File: src/rtl/qid_issue_ctrl.sv
// ---------------------------------------------------------------------------
// qid_issue_ctrl
//   Issue sequencer between the instruction buffer FIFO and the quantum
//   instruction decoder (QID). Instructions are popped into a one-entry hold
//   register and presented to the QID. Measurement instructions that have
//   been issued are counted until their feedback returns, and
//   feedback-dependent instructions are held back while any measurement is
//   still outstanding. Returned xorz values are registered and forwarded.
//   qifdone flags that the program has been fully issued and all feedback
//   has returned.
//
// Ports
//   clk, rst            clock, asynchronous active-high reset
//   instbuf_dout        head of the instruction FIFO (valid when not empty)
//   instbuf_empty       instruction FIFO empty
//   instbuf_rd          pop the instruction FIFO this cycle (combinational)
//   fetch_done          fetch unit has written the last instruction
//   qid_inst            held instruction presented to the QID
//   qid_instbuf_empty   low when qid_inst is valid for the QID (combinational)
//   a_taken             QID consumed qid_inst this cycle
//   measfb_valid        one measurement result returned this cycle
//   measfb_xorz_in      xorz of the returned result
//   measfb_xorz         registered xorz forwarded to the QID
//   qifdone             all instructions issued and all feedback returned
//   pend_cnt            outstanding measurement count
//   fb_err              sticky: feedback arrived with nothing outstanding
// ---------------------------------------------------------------------------
module qid_issue_ctrl #(
  parameter int INST_BW   = 64,
  parameter int OPCODE_BW = 4,
  parameter logic [OPCODE_BW-1:0] MEAS_OPC_A = 4'h6,
  parameter logic [OPCODE_BW-1:0] MEAS_OPC_B = 4'h7,
  parameter logic [OPCODE_BW-1:0] DEP_OPC    = 4'h8,
  parameter int PEND_BW   = 4
) (
  input  logic               clk,
  input  logic               rst,
  input  logic [INST_BW-1:0] instbuf_dout,
  input  logic               instbuf_empty,
  output logic               instbuf_rd,
  input  logic               fetch_done,
  output logic [INST_BW-1:0] qid_inst,
  output logic               qid_instbuf_empty,
  input  logic               a_taken,
  input  logic               measfb_valid,
  input  logic [1:0]         measfb_xorz_in,
  output logic [1:0]         measfb_xorz,
  output logic               qifdone,
  output logic [PEND_BW-1:0] pend_cnt,
  output logic               fb_err
);

  localparam logic [1:0] ST_IDLE  = 2'd0;
  localparam logic [1:0] ST_ISSUE = 2'd1;
  localparam logic [1:0] ST_WAIT  = 2'd2;
  localparam logic [1:0] ST_DONE  = 2'd3;

  localparam logic [PEND_BW-1:0] PEND_ZERO = {PEND_BW{1'b0}};
  localparam logic [PEND_BW-1:0] PEND_MAX  = {PEND_BW{1'b1}};
  localparam logic [PEND_BW-1:0] PEND_ONE  = {{(PEND_BW-1){1'b0}}, 1'b1};

  // Opcode of an instruction word.
  function automatic logic [OPCODE_BW-1:0] opc_f(input logic [INST_BW-1:0] inst);
    return inst[INST_BW-1 -: OPCODE_BW];
  endfunction

  function automatic logic is_meas_f(input logic [OPCODE_BW-1:0] opc);
    return (opc == MEAS_OPC_A) || (opc == MEAS_OPC_B);
  endfunction

  function automatic logic is_dep_f(input logic [OPCODE_BW-1:0] opc);
    return (opc == DEP_OPC);
  endfunction

  // A dependent instruction waits for all feedback; a measurement waits
  // while the counter is full so the counter can never wrap.
  function automatic logic blocked_f(input logic                 valid,
                                     input logic [OPCODE_BW-1:0] opc,
                                     input logic [PEND_BW-1:0]   pend);
    return valid & ((is_dep_f(opc) & (pend != PEND_ZERO)) |
                    (is_meas_f(opc) & (pend == PEND_MAX)));
  endfunction

  logic [INST_BW-1:0] hold_inst_r;
  logic               hold_valid_r;
  logic [PEND_BW-1:0] pend_cnt_r;
  logic [1:0]         xorz_r;
  logic               qifdone_r;
  logic               fb_err_r;
  logic [1:0]         state_r;

  logic [OPCODE_BW-1:0] opc_s;
  logic                 blocked_s;
  logic                 qid_empty_s;
  logic                 take_s;
  logic                 pop_s;
  logic                 inc_s;
  logic                 dec_s;
  logic [INST_BW-1:0]   hold_inst_nxt_s;
  logic                 hold_valid_nxt_s;
  logic [PEND_BW-1:0]   pend_nxt_s;
  logic                 fb_err_nxt_s;
  logic [1:0]           xorz_nxt_s;
  logic [1:0]           state_nxt_s;
  logic                 done_cond_s;

  // Issue handshake, counter update and next-state decode.
  always_comb begin
    opc_s       = opc_f(hold_inst_r);
    blocked_s   = blocked_f(hold_valid_r, opc_s, pend_cnt_r);
    qid_empty_s = ~hold_valid_r | blocked_s;
    take_s      = a_taken & ~qid_empty_s;
    // rst gates the pop so nothing is requested while reset is asserted.
    pop_s       = ~rst & ~instbuf_empty & (~hold_valid_r | take_s) &
                  (state_r != ST_DONE);
    inc_s       = take_s & is_meas_f(opc_s);
    dec_s       = measfb_valid & (pend_cnt_r != PEND_ZERO);

    if (inc_s && !dec_s) begin
      pend_nxt_s = pend_cnt_r + PEND_ONE;
    end else if (dec_s && !inc_s) begin
      pend_nxt_s = pend_cnt_r - PEND_ONE;
    end else begin
      pend_nxt_s = pend_cnt_r;
    end

    fb_err_nxt_s = fb_err_r | (measfb_valid & (pend_cnt_r == PEND_ZERO) & ~inc_s);

    if (measfb_valid) begin
      xorz_nxt_s = measfb_xorz_in;
    end else begin
      xorz_nxt_s = xorz_r;
    end

    if (pop_s) begin
      hold_inst_nxt_s = instbuf_dout;
    end else begin
      hold_inst_nxt_s = hold_inst_r;
    end
    hold_valid_nxt_s = pop_s | (hold_valid_r & ~take_s);

    done_cond_s = fetch_done & instbuf_empty & ~hold_valid_r &
                  (pend_cnt_r == PEND_ZERO);

    // IDLE/ISSUE/WAIT track what the hold register will contain next.
    state_nxt_s = state_r;
    case (state_r)
      ST_IDLE, ST_ISSUE, ST_WAIT: begin
        if ((state_r == ST_IDLE) && done_cond_s) begin
          state_nxt_s = ST_DONE;
        end else if (!hold_valid_nxt_s) begin
          state_nxt_s = ST_IDLE;
        end else if (blocked_f(1'b1, opc_f(hold_inst_nxt_s), pend_nxt_s)) begin
          state_nxt_s = ST_WAIT;
        end else begin
          state_nxt_s = ST_ISSUE;
        end
      end
      ST_DONE: begin
        state_nxt_s = ST_DONE;
      end
      default: begin
        state_nxt_s = ST_IDLE;
      end
    endcase
  end

  // State and output registers.
  always_ff @(posedge clk or posedge rst) begin
    if (rst) begin
      hold_inst_r  <= {INST_BW{1'b0}};
      hold_valid_r <= 1'b0;
      pend_cnt_r   <= PEND_ZERO;
      xorz_r       <= 2'b00;
      qifdone_r    <= 1'b0;
      fb_err_r     <= 1'b0;
      state_r      <= ST_IDLE;
    end else begin
      hold_inst_r  <= hold_inst_nxt_s;
      hold_valid_r <= hold_valid_nxt_s;
      pend_cnt_r   <= pend_nxt_s;
      xorz_r       <= xorz_nxt_s;
      qifdone_r    <= (state_nxt_s == ST_DONE);
      fb_err_r     <= fb_err_nxt_s;
      state_r      <= state_nxt_s;
    end
  end

  assign instbuf_rd        = pop_s;
  assign qid_instbuf_empty = qid_empty_s;
  assign qid_inst          = hold_inst_r;
  assign measfb_xorz       = xorz_r;
  assign qifdone           = qifdone_r;
  assign pend_cnt          = pend_cnt_r;
  assign fb_err            = fb_err_r;

endmodule

File: config.mk
export PLATFORM = asap7
export DESIGN_NAME = qid_issue_ctrl
export DESIGN_NICKNAME = d
export VERILOG_FILES = /design/src/rtl/qid_issue_ctrl.sv
export SDC_FILE = /design/constraint.sdc
export NUM_CORES = 1
export LEC_CHECK = 0
export BUFFER_PORTS_ARGS = -buffer_cell BUFx4_ASAP7_75t_R
export CORE_ASPECT_RATIO = 0.9
export CORE_MARGIN = 1.5
export CORE_UTILIZATION = 51
export CORNER = BC
export CTS_CLUSTER_DIAMETER = 50
export DETAILED_ROUTE_END_ITERATION = 12
export GPL_TIMING_DRIVEN = 0
export PLACE_DENSITY_LB_ADDON = 0.15
export SETUP_SLACK_MARGIN = 20.0
export SYNTH_ARGS = -nofsm -noshare
export SYNTH_HDL_FRONTEND = slang
export SYNTH_SLANG_ARGS = --single-unit
export TNS_END_PERCENT = 100
File: constraint.sdc
# times in ps, capacitances in fF
create_clock -name clk -period 279 [get_ports clk]
set_input_delay 55.8 -clock clk [delete_from_list [all_inputs] [get_ports clk]]
set_output_delay 55.8 -clock clk [all_outputs]
set_load 5 [all_outputs]
==> results of run 1 <==
[power by group through the flow]
| stage | combinational (uW) | sequential (uW) | clock, uW |
|---|---|---|---|
| floorplan | 733 | 654 | 0 |
| global placement | 1050 | 661 | 0 |
| detailed placement | 1060 | 660 | 0 |
| CTS | 1110 | 642 | 315 |
| global route | 1170 | 650 | 327 |
| finish | 1130 | 643 | 313 |
[timing repair]
item | CTS | global route
hold buffers | 0 | 0
pin swaps | 8 | 7
resized for setup | 15 | 4
setup buffers | 14 | 7
endpoints found under the setup margin | 59 | 54
[Yosys cell counts (2+ instances only)]
library cell	n
AND4x1	2
OA211x2	2
AND3x1	2
OR3x1	2
NAND2x2	2
AOI21x1	2
DFFASRHQNx1	75
AND5x1	3
OR5x1	2
OA21x2	65
AO21x1	5
OR4x1	5
OR2x2	63
AND2x2	4
XNOR2x2	2
NAND2x1	5
NOR3x1	2
INVx1	76
OAI21x1	3
BUFx2	13
NAND3x1	2
NOR2x1	5
[registers in the layout, summed over array words and instances, names as in the netlist]
signal	cells
fb_err	1
hold_valid_r	1
pend_cnt	4
measfb_xorz	2
qid_inst	64
qifdone	1
state_r	2
[worst min path at each step]
stage | cells after the start | to | startpoint
after floorplan | 1 | fb_err$_DFF_PP0_ | fb_err$_DFF_PP0_
after global placement | 1 | fb_err$_DFF_PP0_ | fb_err$_DFF_PP0_
after detailed placement | 1 | fb_err$_DFF_PP0_ | fb_err$_DFF_PP0_
after CTS | 2 | qid_inst[43]$_DFFE_PP0P_ | rst
after global routing | 2 | qid_inst[7]$_DFFE_PP0P_ | instbuf_dout[7]
final | 2 | qid_inst[43]$_DFFE_PP0P_ | rst
[stage by stage]
stage / util [%] / TNS [ps] / hold WS [ps] / cell area [um^2]
after global placement: 72.1 / -99.9 / 37.0 / 72.5
after floorplan: - / 0 / 35.9 / 55.7
after detailed placement: 72.8 / -193 / 37.5 / 73.2
after global routing: 77.1 / -9.55 / 22.8 / 77.6
after CTS: 76.3 / -3.69 / 25.1 / 76.7
final: 77.1 / -5.41 / 24.9 / 77.6
[cell families (layout without fill, tap and decap cells)]
logic type,count (synthesis),count (layout),share of synthesized area [%]
simple gates,102,102,18.8
other cells,1,75,0.0839
buf+inv,91,274,8.61
flops,75,75,54.5
xor+xnor,3,3,0.923
compound gates,82,82,17.1
[per-layer routing]
layer  GRT usage (%)  part of all wire, %  up-vias
M2              19.1                   35     2076
M4              4.05                   13       93
M1                 -                    -     1535
M6                 0                    0        0
M3              16.0                   44      280
M7                 0                    0        -
M5              4.29                  7.7        0
[final cells by class]
cell class | count | area, um^2
tie | 75 | 3.28
tap | 70 | 2.04
buffer | 14 | 1.25
fill | 518 | 23.0
sequential | 75 | 28.4
inverter | 77 | 3.43
timing repair buffer | 168 | 17.5
clock inverter | 2 | 0.175
clock buffer | 13 | 1.79
multi-input combinational | 187 | 19.6
[critical path: cells and delay by family (launching register included)]
kind	cells	cell delay, ps
buffers and inverters	3	31
AND/OR/NAND/NOR	4	95
flip-flops	1	53
==> impl_results.md, run 1 <==
* Outcome: finished, violations left
* Failing checks: negative setup slack
* Die Area at 172 um^2
* Max-cap viol count at 0
* Dpl hpwl at 958 um
* Root Buffer: BUFx4
* Core area at 101 um^2
* Power per standard cell area at 26800 nW/um^2
* Clock Tree Buf Depth at 2
* Row count at 35
* Async SR Flop Fraction at 100%
* Worst r2r src: pend_cnt[1]$_DFF_PP0_
* Clk slew on worst S/H paths at 18 ps
* Vias/cell at 5.85
* DR pass1 iterations at 4
* Flop-to-flop setup slack at 11 ps
* Share of layout cells above drive strength 1 at 56.8%
* PortBufs at 145
* Maximum clock rate at 3520 MHz
* Yosys warns at 1
* Setup crit end: instbuf_rd
* Die Wd at 13.7 um
* Worst EP arrival at 229 ps
* Routed WL at 1.24 mm
* Worst Tran Pin Value at 58.1 ps
* Max-slew violation count at 0
* Via count at 3984
* Pleak at 0.0454 uW
* Gpl congestion at 0.533
* Cells after Synth at 354
* Post-route insts no fill at 681
* First-pass GRT wire length at 1.93 mm
* Starting Density at 51.9%
* Relative slew slack at 81.9%
* Diode count at 0
* Switch share at 35.9%
* Die height at 12.6 um
* WL M2 at 437 um
* FF+latch count, synth at 75
* Number of global-route vias before repair at 3866
* CTS tree: built
* Post-route setup slack at -5.41 ps
* Num CTS Buffers at 9
* Beginning of the critical path: pend_cnt[1]$_DFF_PP0_
* R2R depth at 10
* Reg2reg end: state_r[1]$_DFF_PP0_
* Sequential Power Share at 30.9%
* Endpoints failing hold at 0
* Clock sink total at 75
* Antenna Nets Post-Route at 0
* Average wire per standard cell at 1.83 um
* Crit end category: primary output
* Critical path class: reg2out
* Area Overhead vs Synth at 48.7%
* Final clock period utilization by the worst path at 102%
* Slowest stage cell on the critical path: DFFASRHQNx1
* Data required time of the worst path at 223 ps
* Hold Path Class: in2async
* Crit path time final at 284 ps
* Synth top area share at 54.5%
* Worst-path fanout max at 4
* Clk pwr share at 15.0%
* Commonest non-fill, non-tap cell in the layout: BUFx4
* Post-route DRC at 0
* Sequence of cells on the critical path: OR4x1 > OR5x1 > AND3x4 > NAND2x2 > INVx4 > BUFx6f > BUFx6f
* Total power at 2080 uW
* Ranking of synthesized cells by area: DFFASRHQNx1, OA21x2, OR2x2
* Most frequent cells in the layout: BUFx4, INVx1, DFFASRHQNx1, TIEHIx1, OA21x2
* Leading area contributor after synthesis: DFFASRHQNx1
* RSZ-0062 raised after global routing: true
* Count of unique library cells instantiated by Yosys at 34
* Number of setup violations in the final report at 1
* Internal at 1330 uW
* Setup Slack @ Placement at -18.7 ps
* Clock insertion delay at the later pin of the skew report at 47 ps
* Routed length on M4 at 158 um
* Syn Std Cell Area at 52.2 um^2
* Clock Skew at 3.26 ps
* 1st-iter DRT viols at 74
* GRT Total Usage at 8.75%
* Worst path max stage delay at 53 ps
* Average cell area after synthesis at 0.147 um^2
* Pin count of the biggest net entering global routing at 33
* Crit path launch type: flop
* Nets at 679
* I/O pin count at 146
* M3 wire length at 551 um
* Net switching power figure at 748 uW
* Grt ovf at 0
* Critical path's most frequent cell: BUFx6f
* CTS H-tree depth at 3
* Combinational fraction of design power at 54.1%
* Post-synthesis sequential area ratio at 54.5%
* Top_reg_cell synth: DFFASRHQNx1
* Cell total after placement at 645
* Max rail drop VDD at 9600 uV
No activity file was read; power rests on OpenSTA's default activity.
==> inputs of run 2 (changes only) <==
--- a/config.mk
+++ b/config.mk
@@ -5,6 +5,7 @@
 export SDC_FILE = /design/constraint.sdc
 export NUM_CORES = 1
 export LEC_CHECK = 0
+export ABC_AREA = 1
 export BUFFER_PORTS_ARGS = -buffer_cell BUFx4_ASAP7_75t_R
 export CORE_ASPECT_RATIO = 0.9
 export CORE_MARGIN = 1.5
==> run 2 against run 1 <==
  * The run still ends with negative setup slack unresolved
  * Clock skew is essentially flat
  * First-iteration DRC count is 39% higher
  * Worst hold slack lost 9.2 ps
  * Sequential cell count stayed put
  * Largest power group unchanged
==> impl_results.md, run 2 <==
* Placed instance area at 77.2 um^2
* Post-route setup slack at -4.01 ps
* Average wire per standard cell at 1.81 um
* Internal at 1640 uW
* Clk pwr share at 9.9%
* Ranking of synthesized cells by area: DFFASRHQNx1, NOR2x1, AO21x1
* Clk slew on worst S/H paths at 21 ps
* Endpoints failing hold at 0
* Async SR Flop Fraction at 100%
* CTS tree: built
* Share of layout cells above drive strength 1 at 35.5%
* Max-cap viol count at 0
* Number of setup violations in the final report at 1
* Net switching power figure at 1270 uW
* Die Wd at 14.1 um
* Final clock period utilization by the worst path at 101%
* Clock sink total at 75
* Synth top area share at 50.3%
* CTS Hold Bufs at 0
* Number of global-route vias before repair at 4303
* Cell total after placement at 711
* Combinational fraction of design power at 61.3%
* Count of unique library cells instantiated by Yosys at 21
* Post-Route Setup TNS at -4.01 ps
* Row count at 36
* I/O pin count at 146
* CTS H-tree depth at 3
* DR pass1 iterations at 3
* Max rail drop VDD at 15200 uV
* Vias/cell at 5.85
* Critical path's most frequent cell: NOR2x2
* Critical path class: reg2out
* Worst path max stage delay at 52 ps
* Post-route insts no fill at 767
* FF+latch count, synth at 75
* Average cell area after synthesis at 0.135 um^2
* Antenna Nets Post-Route at 0
* Crit end category: primary output
* Most frequent cells in the layout: BUFx4, INVx1, NOR2x1, DFFASRHQNx1, TIEHIx1
* Top-count cell post-synth: INVx1
* Slowest stage cell on the critical path: DFFASRHQNx1
* Die height at 13.0 um
* Hold Path Class: in2async
* Core area at 108 um^2
* Max reg flops at 64
* Critical path buffer and inverter count at 4
* Final Cell Area at 84.6 um^2
* 1st-iter DRT viols at 103
* Diode count at 0
* Die Area at 183 um^2
* Top delay family on crit path: simple AND/OR/NAND/NOR gates
* Dpl hpwl at 1.02 mm
* Power per standard cell area at 34400 nW/um^2
* Max-slew violation count at 0
* Pin count of the biggest net entering global routing at 77
* Leading area contributor after synthesis: DFFASRHQNx1
* Syn Std Cell Area at 56.6 um^2
* Data required time of the worst path at 223 ps
* Worst-path fanout max at 3
* Crit path time final at 283 ps
* Routed WL at 1.39 mm
* Grt ovf at 0
* Via count at 4489
* Outcome: finished, violations left
* Worst EP arrival at 227 ps
* Clock Tree Buf Depth at 2
* RSZ-0062 raised after global routing: true
* First-pass GRT wire length at 2.13 mm
* Sequential Power Share at 28.8%
* Commonest non-fill, non-tap cell in the layout: BUFx4
* Root Buffer: BUFx4
* Worst Tran Pin Value at 177 ps
* Post-synthesis sequential area ratio at 50.3%
* Yosys warns at 1
* Num CTS Buffers at 9
* Area Overhead vs Synth at 49.6%
* Cells after Synth at 420
* Clock Skew at 3.26 ps
* Maximum clock rate at 3530 MHz
* Switch share at 43.7%
* Top_reg_cell synth: DFFASRHQNx1
* Relative slew slack at 44.8%
* Hold_ws at 15.7 ps
* PortBufs at 145
* Sequence of cells on the critical path: INVx2 > NOR2x1 > NAND2x1 > NOR2x2 > NOR2x2 > AOI21x1 > NOR2x2 > BUFx6f > BUFx12f > BUFx12f
* Failing checks: negative setup slack
* Setup Slack @ Placement at -36.0 ps
* Commonest cells post-synth: INVx1, NOR2x1, DFFASRHQNx1
* GRT Total Usage at 8.99%
* Clock insertion delay at the later pin of the skew report at 48 ps
* Crit path launch type: flop
* Post-route DRC at 0
* Gpl congestion at 0.531
* Nets at 762
* Pleak at 0.0427 uW
* Starting Density at 52.6%
-- run 2: area by class of cell --
cell class / instances / area, um^2
Tap cell: 72 / 2.10
Clock buffer: 10 / 1.15
Buffer: 17 / 1.74
Multi-Input combinational cell: 236 / 23.4
Sequential cell: 75 / 28.4
Tie cell: 75 / 3.28
Timing Repair Buffer: 185 / 18.8
Clock inverter: 6 / 1.27
Fill cell: 516 / 23.0
Inverter: 91 / 4.43
-- run 2: power groups by stage --
stage | Sequential [uW] | Combinational [uW] | Clock [uW]
after floorplan | 840 | 1120 | 0
after global placement | 852 | 1570 | 0
after detailed placement | 856 | 1590 | 0
after CTS | 842 | 1730 | 293
after global routing | 851 | 1850 | 304
final | 838 | 1780 | 289
-- run 2: logic make-up (layout without fill, tap and decap cells) --
group / Yosys count / in the layout / share of synthesized area (%)
buffers and inverters: 108 / 309 / 9.44
DFF: 75 / 75 / 50.3
xor gates and xnor gates: 3 / 3 / 0.851
and+or+nand+nor: 141 / 141 / 23.6
AOI/OAI and AO/OA: 92 / 92 / 15.7
other: 1 / 75 / 0.0773
-- run 2: timing repair --
action,CTS,global route
setup buffers,30,10
endpoints found under the setup margin,62,4
gates resized for setup,18,11
pin swaps,23,17
hold endpoints to repair,0,0
-- run 2: path summary, 6_finish.rpt --
path,start,endpoint,slack [ps],cells after the start
worst min register to register,fb_err$_DFF_PP0_,fb_err$_DFF_PP0_,47,2
worst max register to register,qid_inst[62]$_DFF_PP0_,state_r[1]$_DFF_PP0_,0.3,16
min in group clk,instbuf_dout[45],qid_inst[45]$_DFFE_PP0P_,22,2
worst max-delay path,qid_inst[62]$_DFF_PP0_,instbuf_rd,-4,10
worst min-delay path,rst,qid_inst[39]$_DFFE_PP0P_,16,2
max in group asynchronous,rst,qid_inst[25]$_DFFE_PP0P_,201,2
-- run 2: through the flow --
step	utilization (%)	power [uW]
after floorplan	-	1960
after global placement	71.8	2430
after detailed placement	71.8	2440
after CTS	77.6	2870
after global routing	78.6	3000
final	78.6	2910
-- run 2: routing by layer --
metal  track usage (%)  routed length [um]
M2                18.8                 447
M3                18.5                 692
M4                3.24                 155
M5                3.54                  89
M6                   0                   0
M7                   0                   0
==> inputs of run 3 (changes only) <==
--- a/config.mk
+++ b/config.mk
@@ -15,6 +15,7 @@
 export DETAILED_ROUTE_END_ITERATION = 12
 export GPL_TIMING_DRIVEN = 0
 export PLACE_DENSITY_LB_ADDON = 0.15
+export REMOVE_ABC_BUFFERS = 1
 export SETUP_SLACK_MARGIN = 20.0
 export SYNTH_ARGS = -nofsm -noshare
 export SYNTH_HDL_FRONTEND = slang
==> run 3 against run 2 <==
  * The run still ends with negative setup slack unresolved
  * Core utilization down 1.6 points
  * Count of clock-buffer cells in the layout increased by 1
  * Worst hold slack improved by 5.1 ps
  * Combinational power decreased by 4%
  * Sequential share of layout area increased by 0.71 points
  * Clock power fell by 6%
  * Die area is the same
  * Critical path depth shrank 1
  * Setup slack worse by 9.1 ps
  * Largest power group unchanged
  * Sequential power rose by 1%
==> impl_results.md, run 3 (synthesis gave the netlist of run 2 again) <==
* Outcome: finished, violations left
* Failing checks: negative setup slack
* M3 wire length at 611 um
* Share of layout cells above drive strength 1 at 32.6%
* Pleak at 0.0417 uW
* Data required time of the worst path at 223 ps
* CTS H-tree depth at 3
* Average wire per standard cell at 1.79 um
* Relative slew slack at 76.4%
* Routed WL at 1.33 mm
* Most frequent cells in the layout: BUFx4, INVx1, NOR2x1, DFFASRHQNx1, TIEHIx1
* Worst EP arrival at 236 ps
* Sequence of cells on the critical path: BUFx4 > CKINVDCx8 > BUFx16f > AND3x4 > INVx2 > NOR2x2 > BUFx16f > BUFx16f > BUFx12f
* Total power at 2820 uW
* Crit end category: primary output
* Final clock period utilization by the worst path at 105%
* RSZ-0062 raised after global routing: true
* Worst-path fanout max at 39
* Grt ovf at 0
* Via count at 4453
* Worst Tran Pin Value at 75.5 ps
* Antenna Nets Post-Route at 0
* Gpl congestion at 0.518
* Max reg flops at 64
* Crit path time final at 292 ps
* Dpl hpwl at 980 um
* Post-route insts no fill at 746
* Slowest stage cell on the critical path: AND3x4
* Num CTS Buffers at 9
* Row count at 36
* Clock insertion delay at the later pin of the skew report at 46 ps
* Max rail drop VDD at 15400 uV
* Worst path max stage delay at 29 ps
* Critical path buffer and inverter count at 7
* Max-cap viol count at 0
* Die Area at 183 um^2
* I/O pin count at 146
* First-pass GRT wire length at 2.07 mm
* Area Overhead vs Synth at 46.5%
* Vias/cell at 5.97
* Maximum clock rate at 3420 MHz
* Core area at 108 um^2
* Clk slew on worst S/H paths at 19 ps
* Clock Tree Buf Depth at 2
* Final Cell Area at 82.9 um^2
* Diode count at 0
* Post-route DRC at 0
* CTS Hold Bufs at 0
* Post-route setup slack at -13.2 ps
* PortBufs at 145
* Placed instance area at 76.7 um^2
* Setup Slack @ Placement at -169 ps
* Number of global-route vias before repair at 4183
* WL M2 at 470 um
* Filler cells at 551
* Routed length on M4 at 158 um
* Commonest non-fill, non-tap cell in the layout: BUFx4
* Endpoints failing hold at 0
* Hold Path Class: in2async
* Nets at 743
* GRT Total Usage at 8.73%
* Crit path launch type: input pin
* Cell total after placement at 698
* Die Wd at 14.1 um
* Max-slew violation count at 0
* Number of setup violations in the final report at 1
* Starting Density at 52.6%
* Clock sink total at 75
* Flop-to-flop setup slack at 2 ps
* Clock Skew at 3.10 ps
* DR pass1 iterations at 4
* Power per standard cell area at 34100 nW/um^2
* Pin count of the biggest net entering global routing at 40
* Critical path's most frequent cell: BUFx16f
* Critical path class: in2out
* 1st-iter DRT viols at 68
* Die height at 13.0 um
* Hold_ws at 20.8 ps
* Root Buffer: BUFx4
* CTS tree: built
* Top delay family on crit path: buffers and inverters
[run 3: metrics by stage]
| stage | util (%) | setup TNS (ps) |
|---|---|---|
| after floorplan | - | -16051 |
| after global placement | 70.0 | -22025 |
| after detailed placement | 71.2 | -6780 |
| after CTS | 76.3 | -14.4 |
| after global routing | 77.0 | -29.3 |
| final | 77.0 | -13.2 |
[run 3: final timing paths]
path / depth (start not counted) / to / start
max: 9 / instbuf_rd / rst
min: 2 / qid_inst[5]$_DFFE_PP0P_ / rst
max reg2reg: 16 / state_r[0]$_DFF_PP0_ / pend_cnt[0]$_DFF_PP0_
min reg2reg: 2 / fb_err$_DFF_PP0_ / fb_err$_DFF_PP0_
max in group asynchronous: 3 / qid_inst[31]$_DFFE_PP0P_ / rst
min in group clk: 2 / qid_inst[17]$_DFFE_PP0P_ / instbuf_dout[17]
[run 3: final cells by class]
| type | count | area [um^2] | area share (%) |
|---|---|---|---|
| Timing Repair Buffer | 182 | 19.7 | 23.8 |
| Inverter | 91 | 4.32 | 5.21 |
| Clock buffer | 11 | 1.39 | 1.67 |
| Tie cell | 75 | 3.28 | 3.96 |
| Multi-Input combinational cell | 237 | 23.4 | 28.2 |
| Sequential cell | 75 | 28.4 | 34.3 |
| Tap cell | 72 | 2.10 | 2.53 |
| Clock inverter | 3 | 0.262 | 0.317 |
[run 3: repair_timing]
item | CTS | global route
gates cloned | 4 | 1
setup endpoints to repair | 67 | 39
pin swaps | 10 | 6
gates resized for setup | 19 | 3
setup buffers | 23 | 6
[run 3: layer usage]
metal / share of wire, % / GRT usage [%] / vias to the layer above
M7: 0 / 0 / -
M6: 0 / 0 / 0
M5: 6.9 / 3.58 / 2
M4: 12 / 2.85 / 97
M3: 46 / 16.4 / 321
M2: 35 / 20.2 / 2349
M1: - / - / 1684
[run 3: report_power, final]
part / internal (uW) / switching, uW / total (uW)
logic: 787 / 914 / 1700
clock network: 132 / 141 / 273
registers: 688 / 161 / 850
